### config.mk
export PLATFORM = ihp-sg13g2
export DESIGN_NAME = gpu
export DESIGN_NICKNAME = d
export VERILOG_FILES = /design/src/rtl/gpu.sv
export SDC_FILE = /design/constraint.sdc
export NUM_CORES = 1
export LEC_CHECK = 0
export BUFFER_PORTS_ARGS = -buffer_cell sg13g2_buf_2
export CAP_MARGIN = 20
export CORE_MARGIN = 22
export CORE_UTILIZATION = 46
export DETAILED_ROUTE_END_ITERATION = 6
export SLEW_MARGIN = 10
export SYNTH_ARGS = -nofsm -noshare
export SYNTH_HDL_FRONTEND = slang
export SYNTH_SLANG_ARGS = --single-unit
export TNS_END_PERCENT = 100
### constraint.sdc
create_clock -name clk -period 9.2 [get_ports clk]
set_input_delay 1.38 -clock clk [delete_from_list [all_inputs] [get_ports clk]]
set_output_delay 1.38 -clock clk [all_outputs]
set_load 0.01 [all_outputs]
### src/rtl/gpu.sv
// gpu: command-driven Bresenham line engine.
// Host command words go into an 8-deep FIFO. The FSM pops BEGIN, VERTEX and
// END commands and rasterises each polyline segment into a 640x480 linear
// frame buffer, one registered Avalon-style pixel write per unclipped pixel.
//
// state | meaning
// ------+--------------------------------------------------------------
// IDLE  | pop and decode one command word when the FIFO is non-empty
// SETUP | one cycle: deltas, step directions and initial error term
// DRAW  | present current pixel (or skip if clipped), then step
module gpu (
    input  logic        clk,
    input  logic        reset,
    input  logic [31:0] fifo_write_data,
    input  logic        fifo_write,
    input  logic        SD_waitrequest,
    output logic        SD_write,
    output logic [31:0] SD_wdata,
    output logic [21:0] SD_address
);

    typedef enum logic [1:0] {
        ST_IDLE  = 2'd0,
        ST_SETUP = 2'd1,
        ST_DRAW  = 2'd2
    } state_t;

    localparam logic [3:0] OP_VERTEX = 4'h0;
    localparam logic [3:0] OP_BEGIN  = 4'h1;
    localparam logic [3:0] OP_END    = 4'h2;

    // Command FIFO storage and pointers
    logic [31:0] fifo_mem [8];
    logic [2:0]  wr_ptr_q, wr_ptr_d;
    logic [2:0]  rd_ptr_q, rd_ptr_d;
    logic [3:0]  count_q, count_d;
    logic        push;
    logic        pop;
    logic [31:0] cmd_word;

    // Decoder / polyline state
    state_t      state_q, state_d;
    logic [23:0] colour_q, colour_d;
    logic        active_q, active_d;
    logic        have_prev_q, have_prev_d;
    logic [11:0] prev_x_q, prev_x_d;
    logic [15:0] prev_y_q, prev_y_d;

    // Raster state; x and y stay within the segment's bounding box
    logic [11:0] cx_q, cx_d;
    logic [15:0] cy_q, cy_d;
    logic [11:0] end_x_q, end_x_d;
    logic [15:0] end_y_q, end_y_d;
    logic signed [19:0] dx_q, dx_d;
    logic signed [19:0] dy_q, dy_d;
    logic signed [19:0] err_q, err_d;
    logic        sx_q, sx_d;
    logic        sy_q, sy_d;
    logic        last_q, last_d;

    // Registered master-port outputs
    logic        sd_write_q, sd_write_d;
    logic [21:0] sd_addr_q, sd_addr_d;
    logic [31:0] sd_wdata_q, sd_wdata_d;

    // Helpers for SETUP and DRAW
    logic signed [19:0] ddx, ddy, adx, ady, e2, err_n;
    logic [11:0] vx;
    logic [15:0] vy;
    logic        clip;
    logic        at_end;
    logic        advance;
    logic [21:0] addr_calc;

    assign cmd_word  = fifo_mem[rd_ptr_q];
    assign vx        = cmd_word[27:16];
    assign vy        = cmd_word[15:0];
    assign ddx       = $signed({8'b0, end_x_q}) - $signed({8'b0, cx_q});
    assign ddy       = $signed({4'b0, end_y_q}) - $signed({4'b0, cy_q});
    assign adx       = ddx[19] ? -ddx : ddx;
    assign ady       = ddy[19] ? -ddy : ddy;
    assign e2        = err_q <<< 1;
    assign clip      = (cx_q >= 12'd640) || (cy_q >= 16'd480);
    assign at_end    = (cx_q == end_x_q) && (cy_q == end_y_q);
    // A held write must stay frozen until the slave accepts it
    assign advance   = !(sd_write_q && SD_waitrequest);
    // Truncation to 22 bits is intended for out-of-range rows
    assign addr_calc = {6'b0, cy_q} * 22'd640 + {10'b0, cx_q};

    assign SD_write   = sd_write_q;
    assign SD_address = sd_addr_q;
    assign SD_wdata   = sd_wdata_q;

    // FIFO pointer and occupancy update; pushes while full are dropped
    always_comb begin
        push     = fifo_write && (count_q != 4'd8);
        wr_ptr_d = push ? wr_ptr_q + 3'd1 : wr_ptr_q;
        rd_ptr_d = pop  ? rd_ptr_q + 3'd1 : rd_ptr_q;
        count_d  = count_q + {3'b0, push} - {3'b0, pop};
    end

    // FIFO storage write; contents are don't-care until pointed at
    always_ff @(posedge clk) begin
        if (push) begin
            fifo_mem[wr_ptr_q] <= fifo_write_data;
        end
    end

    // Next-state, decode and Bresenham stepping
    always_comb begin
        state_d     = state_q;
        colour_d    = colour_q;
        active_d    = active_q;
        have_prev_d = have_prev_q;
        prev_x_d    = prev_x_q;
        prev_y_d    = prev_y_q;
        cx_d        = cx_q;
        cy_d        = cy_q;
        end_x_d     = end_x_q;
        end_y_d     = end_y_q;
        dx_d        = dx_q;
        dy_d        = dy_q;
        err_d       = err_q;
        sx_d        = sx_q;
        sy_d        = sy_q;
        last_d      = last_q;
        sd_write_d  = sd_write_q;
        sd_addr_d   = sd_addr_q;
        sd_wdata_d  = sd_wdata_q;
        pop         = 1'b0;
        err_n       = err_q;

        case (state_q)
            ST_IDLE: begin
                sd_write_d = 1'b0;
                if (count_q != 4'd0) begin
                    pop = 1'b1;
                    case (cmd_word[31:28])
                        OP_BEGIN: begin
                            colour_d    = cmd_word[23:0];
                            active_d    = 1'b1;
                            have_prev_d = 1'b0;
                        end
                        OP_VERTEX: begin
                            if (active_q) begin
                                if (have_prev_q) begin
                                    cx_d    = prev_x_q;
                                    cy_d    = prev_y_q;
                                    end_x_d = vx;
                                    end_y_d = vy;
                                    state_d = ST_SETUP;
                                end
                                prev_x_d    = vx;
                                prev_y_d    = vy;
                                have_prev_d = 1'b1;
                            end
                        end
                        OP_END: begin
                            active_d = 1'b0;
                        end
                        default: begin
                        end
                    endcase
                end
            end

            ST_SETUP: begin
                sd_write_d = 1'b0;
                dx_d       = adx;
                dy_d       = -ady;
                sx_d       = ddx[19];
                sy_d       = ddy[19];
                err_d      = adx - ady;
                last_d     = 1'b0;
                state_d    = ST_DRAW;
            end

            ST_DRAW: begin
                if (advance) begin
                    if (last_q) begin
                        // endpoint write has just completed (or was clipped)
                        sd_write_d = 1'b0;
                        state_d    = ST_IDLE;
                    end else begin
                        sd_write_d = !clip;
                        if (!clip) begin
                            sd_addr_d  = addr_calc;
                            sd_wdata_d = {8'h00, colour_q};
                        end
                        if (at_end) begin
                            last_d = 1'b1;
                        end else begin
                            if (e2 >= dy_q) begin
                                err_n = err_n + dy_q;
                                cx_d  = sx_q ? cx_q - 12'd1 : cx_q + 12'd1;
                            end
                            if (e2 <= dx_q) begin
                                err_n = err_n + dx_q;
                                cy_d  = sy_q ? cy_q - 16'd1 : cy_q + 16'd1;
                            end
                            err_d = err_n;
                        end
                    end
                end
            end

            default: begin
                sd_write_d = 1'b0;
                state_d    = ST_IDLE;
            end
        endcase
    end

    // State registers; reset aborts any segment and empties the FIFO
    always_ff @(posedge clk or negedge reset) begin
        if (!reset) begin
            wr_ptr_q    <= '0;
            rd_ptr_q    <= '0;
            count_q     <= '0;
            state_q     <= ST_IDLE;
            colour_q    <= '0;
            active_q    <= 1'b0;
            have_prev_q <= 1'b0;
            prev_x_q    <= '0;
            prev_y_q    <= '0;
            cx_q        <= '0;
            cy_q        <= '0;
            end_x_q     <= '0;
            end_y_q     <= '0;
            dx_q        <= '0;
            dy_q        <= '0;
            err_q       <= '0;
            sx_q        <= 1'b0;
            sy_q        <= 1'b0;
            last_q      <= 1'b0;
            sd_write_q  <= 1'b0;
            sd_addr_q   <= '0;
            sd_wdata_q  <= '0;
        end else begin
            wr_ptr_q    <= wr_ptr_d;
            rd_ptr_q    <= rd_ptr_d;
            count_q     <= count_d;
            state_q     <= state_d;
            colour_q    <= colour_d;
            active_q    <= active_d;
            have_prev_q <= have_prev_d;
            prev_x_q    <= prev_x_d;
            prev_y_q    <= prev_y_d;
            cx_q        <= cx_d;
            cy_q        <= cy_d;
            end_x_q     <= end_x_d;
            end_y_q     <= end_y_d;
            dx_q        <= dx_d;
            dy_q        <= dy_d;
            err_q       <= err_d;
            sx_q        <= sx_d;
            sy_q        <= sy_d;
            last_q      <= last_d;
            sd_write_q  <= sd_write_d;
            sd_addr_q   <= sd_addr_d;
            sd_wdata_q  <= sd_wdata_d;
        end
    end

endmodule

==> results of run 1 <==
==> sequential cells by signal, indices dropped and copies added, names as in the netlist, 16 cells and up <==
signal      count
SD_address     22
SD_wdata       24
colour_q       24
cy_q           16
dy_q           17
end_y_q        16
err_q          19
fifo_mem      256
prev_y_q       16
==> kinds of logic after synthesis <==
group	count (synthesis)	share of synthesized area (%)
simple gates	838	14.4
compound gates	521	10.0
flops	476	44.9
mux	459	18.4
buf+inv	449	6.83
xor+xnor	192	5.37
other cells	2	0.0280
==> area by class of cell <==
type	instances	area (µm²)
Inverter	88	483
Tie cell	264	1920
Multi-Input combinational cell	2010	25000
Fill cell	6025	54800
Timing Repair Buffer	308	2380
Sequential cell	476	23300
Clock inverter	1	10.9
Clock buffer	81	3670
==> power breakdown <==
group / internal [W] / switching [W]
combinational: 0.00185 / 0.00208
clock: 0.00128 / 0.000635
sequential: 0.00398 / 0.000432
==> synthesized netlist by cell type, types with 38 or more instances <==
master,n,area [µm²]
a22oi_1,55,597
nand2b_1,74,671
buf_2,67,608
inv_1,86,468
and2_1,38,345
nor2_1,142,1030
xnor2_1,130,1890
a21oi_1,128,1160
mux4_1,61,2320
nor2b_1,49,445
xor2_1,62,900
mux2_1,398,7220
nand2_1,201,1460
buf_1,270,1960
o21ai_1,261,2370
a221oi_1,47,682
nor3_1,66,599
nand3_1,98,889
dfrbpq_1,476,23300
==> final timing paths <==
| check | from | slack (ns) | depth (start not counted) | to |
|---|---|---|---|---|
| min in group asynchronous | reset | 1.33 | 1 | end_y_q[9] |
| setup reg to reg | end_y_q[6] | 5.15 | 18 | err_q[15] |
| hold reg to reg | SD_address[19] | 0.27 | 1 | SD_address[19] |
| setup / recovery | end_y_q[6] | 5.15 | 18 | err_q[15] |
| hold / removal | SD_address[19] | 0.27 | 1 | SD_address[19] |
| max in group asynchronous | reset | 6.66 | 6 | SD_address[19] |
==> metrics by stage <==
step / util, % / hold WS, ns / std cells
2_1_floorplan: - / 0.273 / 3199
3_3_place_gp: 47.6 / 0.264 / 3146
3_5_place_dp: 47.6 / 0.266 / 3146
4_1_cts: 50.9 / 0.275 / 3228
5_1_grt: 50.9 / 0.287 / 3228
6_report: 50.9 / 0.271 / 3228
==> metal layers <==
layer | global-route usage, % | share of wire (%)
Metal5 | 0 | 0.090
Metal4 | 0.0851 | 3.4
Metal3 | 14.2 | 43
Metal2 | 22.7 | 53
==> results.json, run 1 <==
{
  "outcome": "finished, violations left",
  "failed_checks": "max-fanout violations",
  "dr_wl_metal4_mm": 3.46,
  "setup_tns_ns": 0,
  "hpwlAfterDp_mm": 80.2,
  "grtUsageTotal_pct": 9.02,
  "worstSetupPathType": "reg -> reg",
  "cts_tree": "done",
  "start_util_pct": 46.5,
  "dieArea_mm2": 0.144,
  "grt_pass1_wl_mm": 156,
  "maxSlewHeadroom_pct": 67.4,
  "p_per_area_mw_per_mm2": 181,
  "post-route-drc-count": 0,
  "critPathTopFamily": "compound AO/OA/AOI/OAI gates",
  "final_area_mm2": 0.0568,
  "avgSynthCellArea_um2": 17.7,
  "worstMarginPinSlew_ns": 0.818,
  "slowest_delay_ns": 0.38,
  "drtPass1Iterations": 5,
  "final-setup-viol-count": 0,
  "layout_setup_ws_ns": 5.15,
  "crit_top_cell": "a221oi_1",
  "peakVddDrop_mv": 4.05,
  "gp_congestion": 0.498,
  "cts_buffers": 77,
  "ant_nets": 0,
  "die_y_um": 380,
  "cts_root_buffer": "buf_16",
  "htreeDepth": 4,
  "cp.buffers_inverters": 1,
  "synthesis.area_mm2": 0.0519,
  "vias_per_cell": 6.76,
  "ctsHoldBuffers": 0,
  "hold_violations": 0,
  "rsz0062_at_grt": "no",
  "core_area_mm2": 0.112,
  "fmax_mhz": 247,
  "wl_metal3_mm": 43.9,
  "cts.clk_slew.worst_paths_ns": 0.03,
  "vias": 21800,
  "numClockSinks": 476,
  "routed_wl_mm": 102,
  "maxCapViolCount": 0,
  "synth_ff_type": "dfrbpq_1",
  "drv_fanout": 1,
  "dp_slack_ns": 5.22,
  "final_common_cell": "dfrbpq_1",
  "most-common-layout-cells": "dfrbpq_1, mux2_1, o21ai_1",
  "grt_overflow": 0,
  "end_kind": "flip-flop",
  "post-cts-setup-buffers": 0,
  "seq_area_frac_synth_pct": 44.9,
  "synth_warnings": 1,
  "ys_types": 42,
  "synthToLayoutAreaGrowth_pct": 9.46,
  "synth_cells": 2937,
  "worstPathArrival_ns": 4.25,
  "drt_iter0_markers": 1343,
  "antenna_found_initial": 0,
  "drt-metal2-wl_mm": 54.0,
  "place_area_mm2": 0.0531,
  "grt_max_degree": 17,
  "clk_latency_ns": 0.32,
  "power.leakage_nw": 3810,
  "drive_above_1_share_pct": 5.70,
  "skew_ns": 0.00977,
  "cp.required_ns": 9.40,
  "nNetsFinal": 3261,
  "diodes": 0,
  "slowest_stage": "o21ai_1",
  "die_width_um": 380,
  "num_rows": 88,
  "cts_buffer_depth": 3,
  "period_minus_slack_ns": 4.05,
  "synth_seq_cells": 476,
  "period_share_pct": 44.0,
  "slew_violations": 0,
  "crit_path_cell_trace": "xor2_1 -> nor2_1 -> a221oi_1 -> a21oi_1 -> a221oi_1 -> o21ai_1 -> o21ai_1 -> buf_1 -> nand2_1 -> xnor2_1 -> a21o_1 -> a221oi_1 -> a21o_1 -> a221oi_1 -> o21ai_1 -> xor2_1 -> a221oi_1 -> a21oi_1",
  "cts_resized": 0,
  "grt_pass1_vias": 22100,
  "pin_count": 91,
  "power_w": 0.0103,
  "portBuffers": 82,
  "min_path_type": "reg -> reg",
  "tap_cells": 0,
  "startpoint_type": "flip-flop",
  "cp_max_fo": 7,
  "wire_per_inst_um": 31.5
}
Power figures use the tool's default switching activity.
==> run 2, diff against run 1 <==
clock period = 3.75 ns   (was 9.2 ns; I/O delays follow)
==> run 2 against run 1 <==
  * The run still ends with max-fanout violations unresolved
  * Global-route usage hardly changed
  * Count of clock-buffer cells in the layout unchanged
  * Total power is 140% higher
  * Largest cell class unchanged
  * Cell count up 1.1%
  * Flip-flop and latch count unchanged
  * Setup slack worse by 4.9 ns
  * Non-clock buffer count grew 34
  * Core utilization is 0.27 points higher
  * Combinational power grew 140%
  * Sequential power grew 140%
==> results.json, run 2 (synthesis results as in run 1) <==
{
  "numClockSinks": 476,
  "power_w": 0.0251,
  "min_path_type": "reg -> reg",
  "grt_max_degree": 17,
  "cp_max_fo": 8,
  "cts_buffers": 77,
  "place_area_mm2": 0.0533,
  "grt_overflow": 0,
  "power.leakage_nw": 3780,
  "slowest_stage": "or4_2",
  "period_minus_slack_ns": 3.46,
  "slowest_delay_ns": 0.26,
  "cts.clk_slew.worst_paths_ns": 0.03,
  "diodes": 0,
  "largest_reg_flops": 256,
  "maxSlewHeadroom_pct": 71.0,
  "startpoint_type": "flip-flop",
  "period_share_pct": 92.3,
  "layout_setup_ws_ns": 0.289,
  "hpwlAfterDp_mm": 79.6,
  "worstMarginPinSlew_ns": 0.726,
  "use_metal3_pct": 14.3,
  "wire_per_inst_um": 31.1,
  "hold_violations": 0,
  "pin_count": 91,
  "clk_latency_ns": 0.34,
  "fin_util_pct": 51.2,
  "p_per_area_mw_per_mm2": 440,
  "top_register": "fifo_mem",
  "grtUsageTotal_pct": 9.06,
  "use_metal4_pct": 0.135,
  "antenna_found_initial": 0,
  "use_metal2_pct": 22.6,
  "most-common-layout-cells": "dfrbpq_1, mux2_1, o21ai_1",
  "portBuffers": 82,
  "drv_fanout": 1,
  "dp_slack_ns": 0.199,
  "cp.buffers_inverters": 4,
  "die_width_um": 380,
  "worstSetupPathType": "reg -> reg",
  "nNetsFinal": 3295,
  "ctsHoldBuffers": 0,
  "tap_cells": 0,
  "drtPass1Iterations": 4,
  "end_kind": "flip-flop",
  "core_area_mm2": 0.112,
  "slew_violations": 0,
  "grt_pass1_vias": 21900,
  "critPathTopFamily": "simple AND/OR/NAND/NOR gates",
  "final-setup-viol-count": 0,
  "start_util_pct": 46.5,
  "failed_checks": "max-fanout violations",
  "final_area_mm2": 0.0571,
  "cts_tree": "done",
  "grt_pass1_wl_mm": 156,
  "dieArea_mm2": 0.144,
  "top_usage_layer": "Metal2",
  "peakVddDrop_mv": 13.9,
  "crit_top_cell": "a221oi_1",
  "gp_congestion": 0.492,
  "cp.required_ns": 3.95,
  "drive_above_1_share_pct": 6.10,
  "worstPathArrival_ns": 3.66,
  "cts_root_buffer": "buf_16",
  "routed_wl_mm": 101,
  "setup_tns_ns": 0,
  "crit_path_cell_trace": "buf_1 -> inv_1 -> o21ai_1 -> a221oi_1 -> or2_1 -> buf_1 -> a221oi_1 -> xnor2_1 -> a221oi_1 -> buf_2 -> nand2_2 -> and4_2 -> or4_2 -> a21oi_1 -> and4_1 -> nor3_2 -> nor3_2 -> o21ai_1 -> a221oi_1 -> a21oi_1",
  "final_common_cell": "dfrbpq_1",
  "drt_iter0_markers": 1186,
  "htreeDepth": 4,
  "vias_per_cell": 6.65,
  "rsz0062_at_grt": "no",
  "die_y_um": 380,
  "fmax_mhz": 289,
  "maxCapViolCount": 0,
  "fill_cells": 6087,
  "synthToLayoutAreaGrowth_pct": 10.0,
  "ant_nets": 0,
  "post-route-drc-count": 0,
  "cts_buffer_depth": 3,
  "skew_ns": 0.0259,
  "outcome": "finished, violations left",
  "vias": 21700,
  "num_rows": 88
}
==> run 2: per-stage QoR <==
step | hold WS, ns | instances
finish | 0.278 | 3262
global placement | 0.264 | 3169
floorplan | 0.273 | 3199
CTS | 0.279 | 3251
detailed placement | 0.270 | 3169
global route | 0.291 | 3262
==> run 2: area by class of cell <==
type                    instances  area [µm²]  area share (%)
tie cells                     264        1920            3.36
flip-flops and latches        476       23300            40.8
clock inverters                 1        10.9          0.0191
clock buffers                  81        3670            6.44
multi-input cells            2010       25000            43.8
repair buffers                342        2670            4.68
inverters                      88         483           0.845
==> run 2: final timing paths <==
kind / from / cells after the start / slack [ns] / to
setup / recovery: err_q[2] / 20 / 0.29 / err_q[15]
hold / removal: SD_address[19] / 1 / 0.28 / SD_address[19]
setup reg to reg: err_q[2] / 20 / 0.29 / err_q[15]
hold reg to reg: SD_address[19] / 1 / 0.28 / SD_address[19]
max in group asynchronous: reset / 5 / 2.28 / end_x_q[6]
min in group asynchronous: reset / 1 / 0.58 / end_y_q[9]
==> run 2: metal layers <==
layer	routed length, µm	vias up
Metal1	-	11000
Metal4	3400	5
Metal5	31	-
Metal3	44000	587
Metal2	53900	10100
==> run 2: where the power goes <==
part	switching, W	internal [W]
clock	0.00154	0.00314
sequential	0.00106	0.00975
combinational	0.00502	0.00459
==> run 2: what timing repair did <==
item                                    4_1_cts  5_1_grt
setup buffers                                 0       11
gates resized for setup                       0        2
endpoints found under the setup margin        0       11
==> run 3, diff against run 2 <==
clock period = 4.28 ns   (was 3.75 ns; I/O delays follow)
==> run 3 against run 2 <==
  * The run still ends with max-fanout violations unresolved
  * Hold slack got worse by 0.0094 ns
  * Register-to-register slack improved by 0.12 ns
  * Core utilization decreased by 0.16 points
  * Critical path depth decreased by 1
  * Setup slack improved by 0.12 ns
  * Die area unchanged
  * Clock power decreased by 12%
  * Sequential share of layout area increased by 0.13 points
  * Cell count decreased by 0.58%
  * Total power decreased by 12%
==> results.json, run 3 (synthesis results as in run 1) <==
{
  "outcome": "finished, violations left",
  "failed_checks": "max-fanout violations",
  "cts_buffer_depth": 3,
  "dp_slack_ns": 0.385,
  "drive_above_1_share_pct": 5.86,
  "ant_nets": 0,
  "dieArea_mm2": 0.144,
  "antenna_found_initial": 0,
  "cp_max_fo": 7,
  "worstPathArrival_ns": 4.06,
  "start_util_pct": 46.5,
  "crit_start": "end_y_q[0]",
  "die_width_um": 380,
  "cts.clk_slew.worst_paths_ns": 0.03,
  "wire_per_inst_um": 31.1,
  "cp.required_ns": 4.47,
  "setup_tns_ns": 0,
  "final_common_cell": "dfrbpq_1",
  "skew_ns": 0.0172,
  "cts_tree": "done",
  "clk_latency_ns": 0.33,
  "cts_buffers": 77,
  "p_per_area_mw_per_mm2": 386,
  "final_area_mm2": 0.0569,
  "maxSlewHeadroom_pct": 61.0,
  "num_rows": 88,
  "grt_pass1_vias": 22000,
  "period_share_pct": 90.5,
  "hold_violations": 0,
  "numClockSinks": 476,
  "post-route-drc-count": 0,
  "grt_overflow": 0,
  "hpwlAfterDp_mm": 79.4,
  "rsz0062_at_grt": "no",
  "layout_setup_ws_ns": 0.406,
  "ff2ff_setup_slack_ns": 0.41,
  "grt_pass1_wl_mm": 155,
  "largest_reg_flops": 256,
  "core_area_mm2": 0.112,
  "pin_count": 91,
  "drt_iter0_markers": 1250,
  "fmax_mhz": 258,
  "peakVddDrop_mv": 15.1,
  "worst_hold_slack_ns": 0.269,
  "synthToLayoutAreaGrowth_pct": 9.69,
  "drv_fanout": 1,
  "gp_congestion": 0.500,
  "vias_per_cell": 6.68,
  "vias": 21700,
  "min-delay-start": "SD_address[19]",
  "final-setup-viol-count": 0,
  "place_area_mm2": 0.0532,
  "die_y_um": 380,
  "tap_cells": 0,
  "startpoint_type": "flip-flop",
  "slew_violations": 0,
  "diodes": 0,
  "drtPass1Iterations": 5,
  "maxCapViolCount": 0,
  "min_path_type": "reg -> reg",
  "period_minus_slack_ns": 3.87,
  "power_w": 0.0220,
  "most-common-layout-cells": "dfrbpq_1, mux2_1, o21ai_1",
  "htreeDepth": 4,
  "end_kind": "flip-flop",
  "portBuffers": 82,
  "worstMarginPinSlew_ns": 0.979,
  "top_register": "fifo_mem",
  "timing.rr.start": "end_y_q[0]",
  "worstSetupPathType": "reg -> reg",
  "nNetsFinal": 3275,
  "grtUsageTotal_pct": 8.99,
  "routed_wl_mm": 101,
  "cts_root_buffer": "buf_16",
  "grt_max_degree": 17,
  "power.leakage_nw": 3780
}
==> run 3: cell count changes in the layout (fill, tap and decap cells not counted) <==
cell / before / now
a21oi_1: 127 / 128
a21oi_2: 2 / 1
buf_1: 247 / 235
buf_2: 93 / 86
buf_8: 1 / 0
inv_2: 2 / 4
inv_4: 1 / 0
nor2b_1: 48 / 49
nor2b_2: 2 / 1
==> run 3: final timing paths <==
kind / to / cells after the start
min reg2reg: SD_address[19] / 1
max in group asynchronous: SD_address[4] / 6
max reg2reg: err_q[15] / 19
min: SD_address[19] / 1
min in group asynchronous: prev_y_q[12] / 2
max: err_q[15] / 19
==> run 3: final cells by class <==
class / instances / area (µm²)
clock buffer: 81 / 3670
clock inverter: 2 / 14.5
inverter: 88 / 483
multi-input combinational: 2010 / 25000
timing repair buffer: 322 / 2500
fill: 6117 / 54700
sequential: 476 / 23300
tie: 264 / 1920
==> run 3: worst max-delay path: stages, from the launching register on <==
cell	delay, ns
dfrbpq_1	0.21
nor2b_1	0.22
a221oi_1	0.25
o21ai_1	0.18
a21oi_1	0.25
a221oi_1	0.34
o21ai_1	0.19
o21ai_1	0.18
buf_1	0.17
buf_1	0.18
nand2_1	0.09
xnor2_1	0.14
a21o_1	0.15
a221oi_1	0.17
a21o_1	0.23
a221oi_1	0.15
o21ai_1	0.26
xor2_1	0.13
a221oi_1	0.18
a21oi_1	0.05
==> run 3: what timing repair did <==
action / in CTS / in global routing
hold buffers: 0 / 0
gates resized for setup: 0 / 0
setup buffers: 0 / 4
setup endpoints to repair: 0 / 2
==> run 3: report_power, final <==
part	total (W)	internal (W)	switching, W
sequential	0.00945	0.00854	0.000910
combinational	0.00843	0.00401	0.00442
clock	0.00411	0.00275	0.00135
==> run 3: layer usage <==
layer | GRT usage [%] | routed length [µm] | vias to the layer above
Metal5 | 0 | 1 | -
Metal4 | 0.161 | 3340 | 2
Metal3 | 14.7 | 44900 | 572
Metal2 | 21.8 | 52700 | 10100
Metal1 | - | - | 11000
==> run 3: through the flow <==
step,util (%),std cells
floorplan,-,3199
global placement,47.7,3156
detailed placement,47.7,3156
CTS,51.0,3239
global route,51.0,3243
finish,51.0,3243
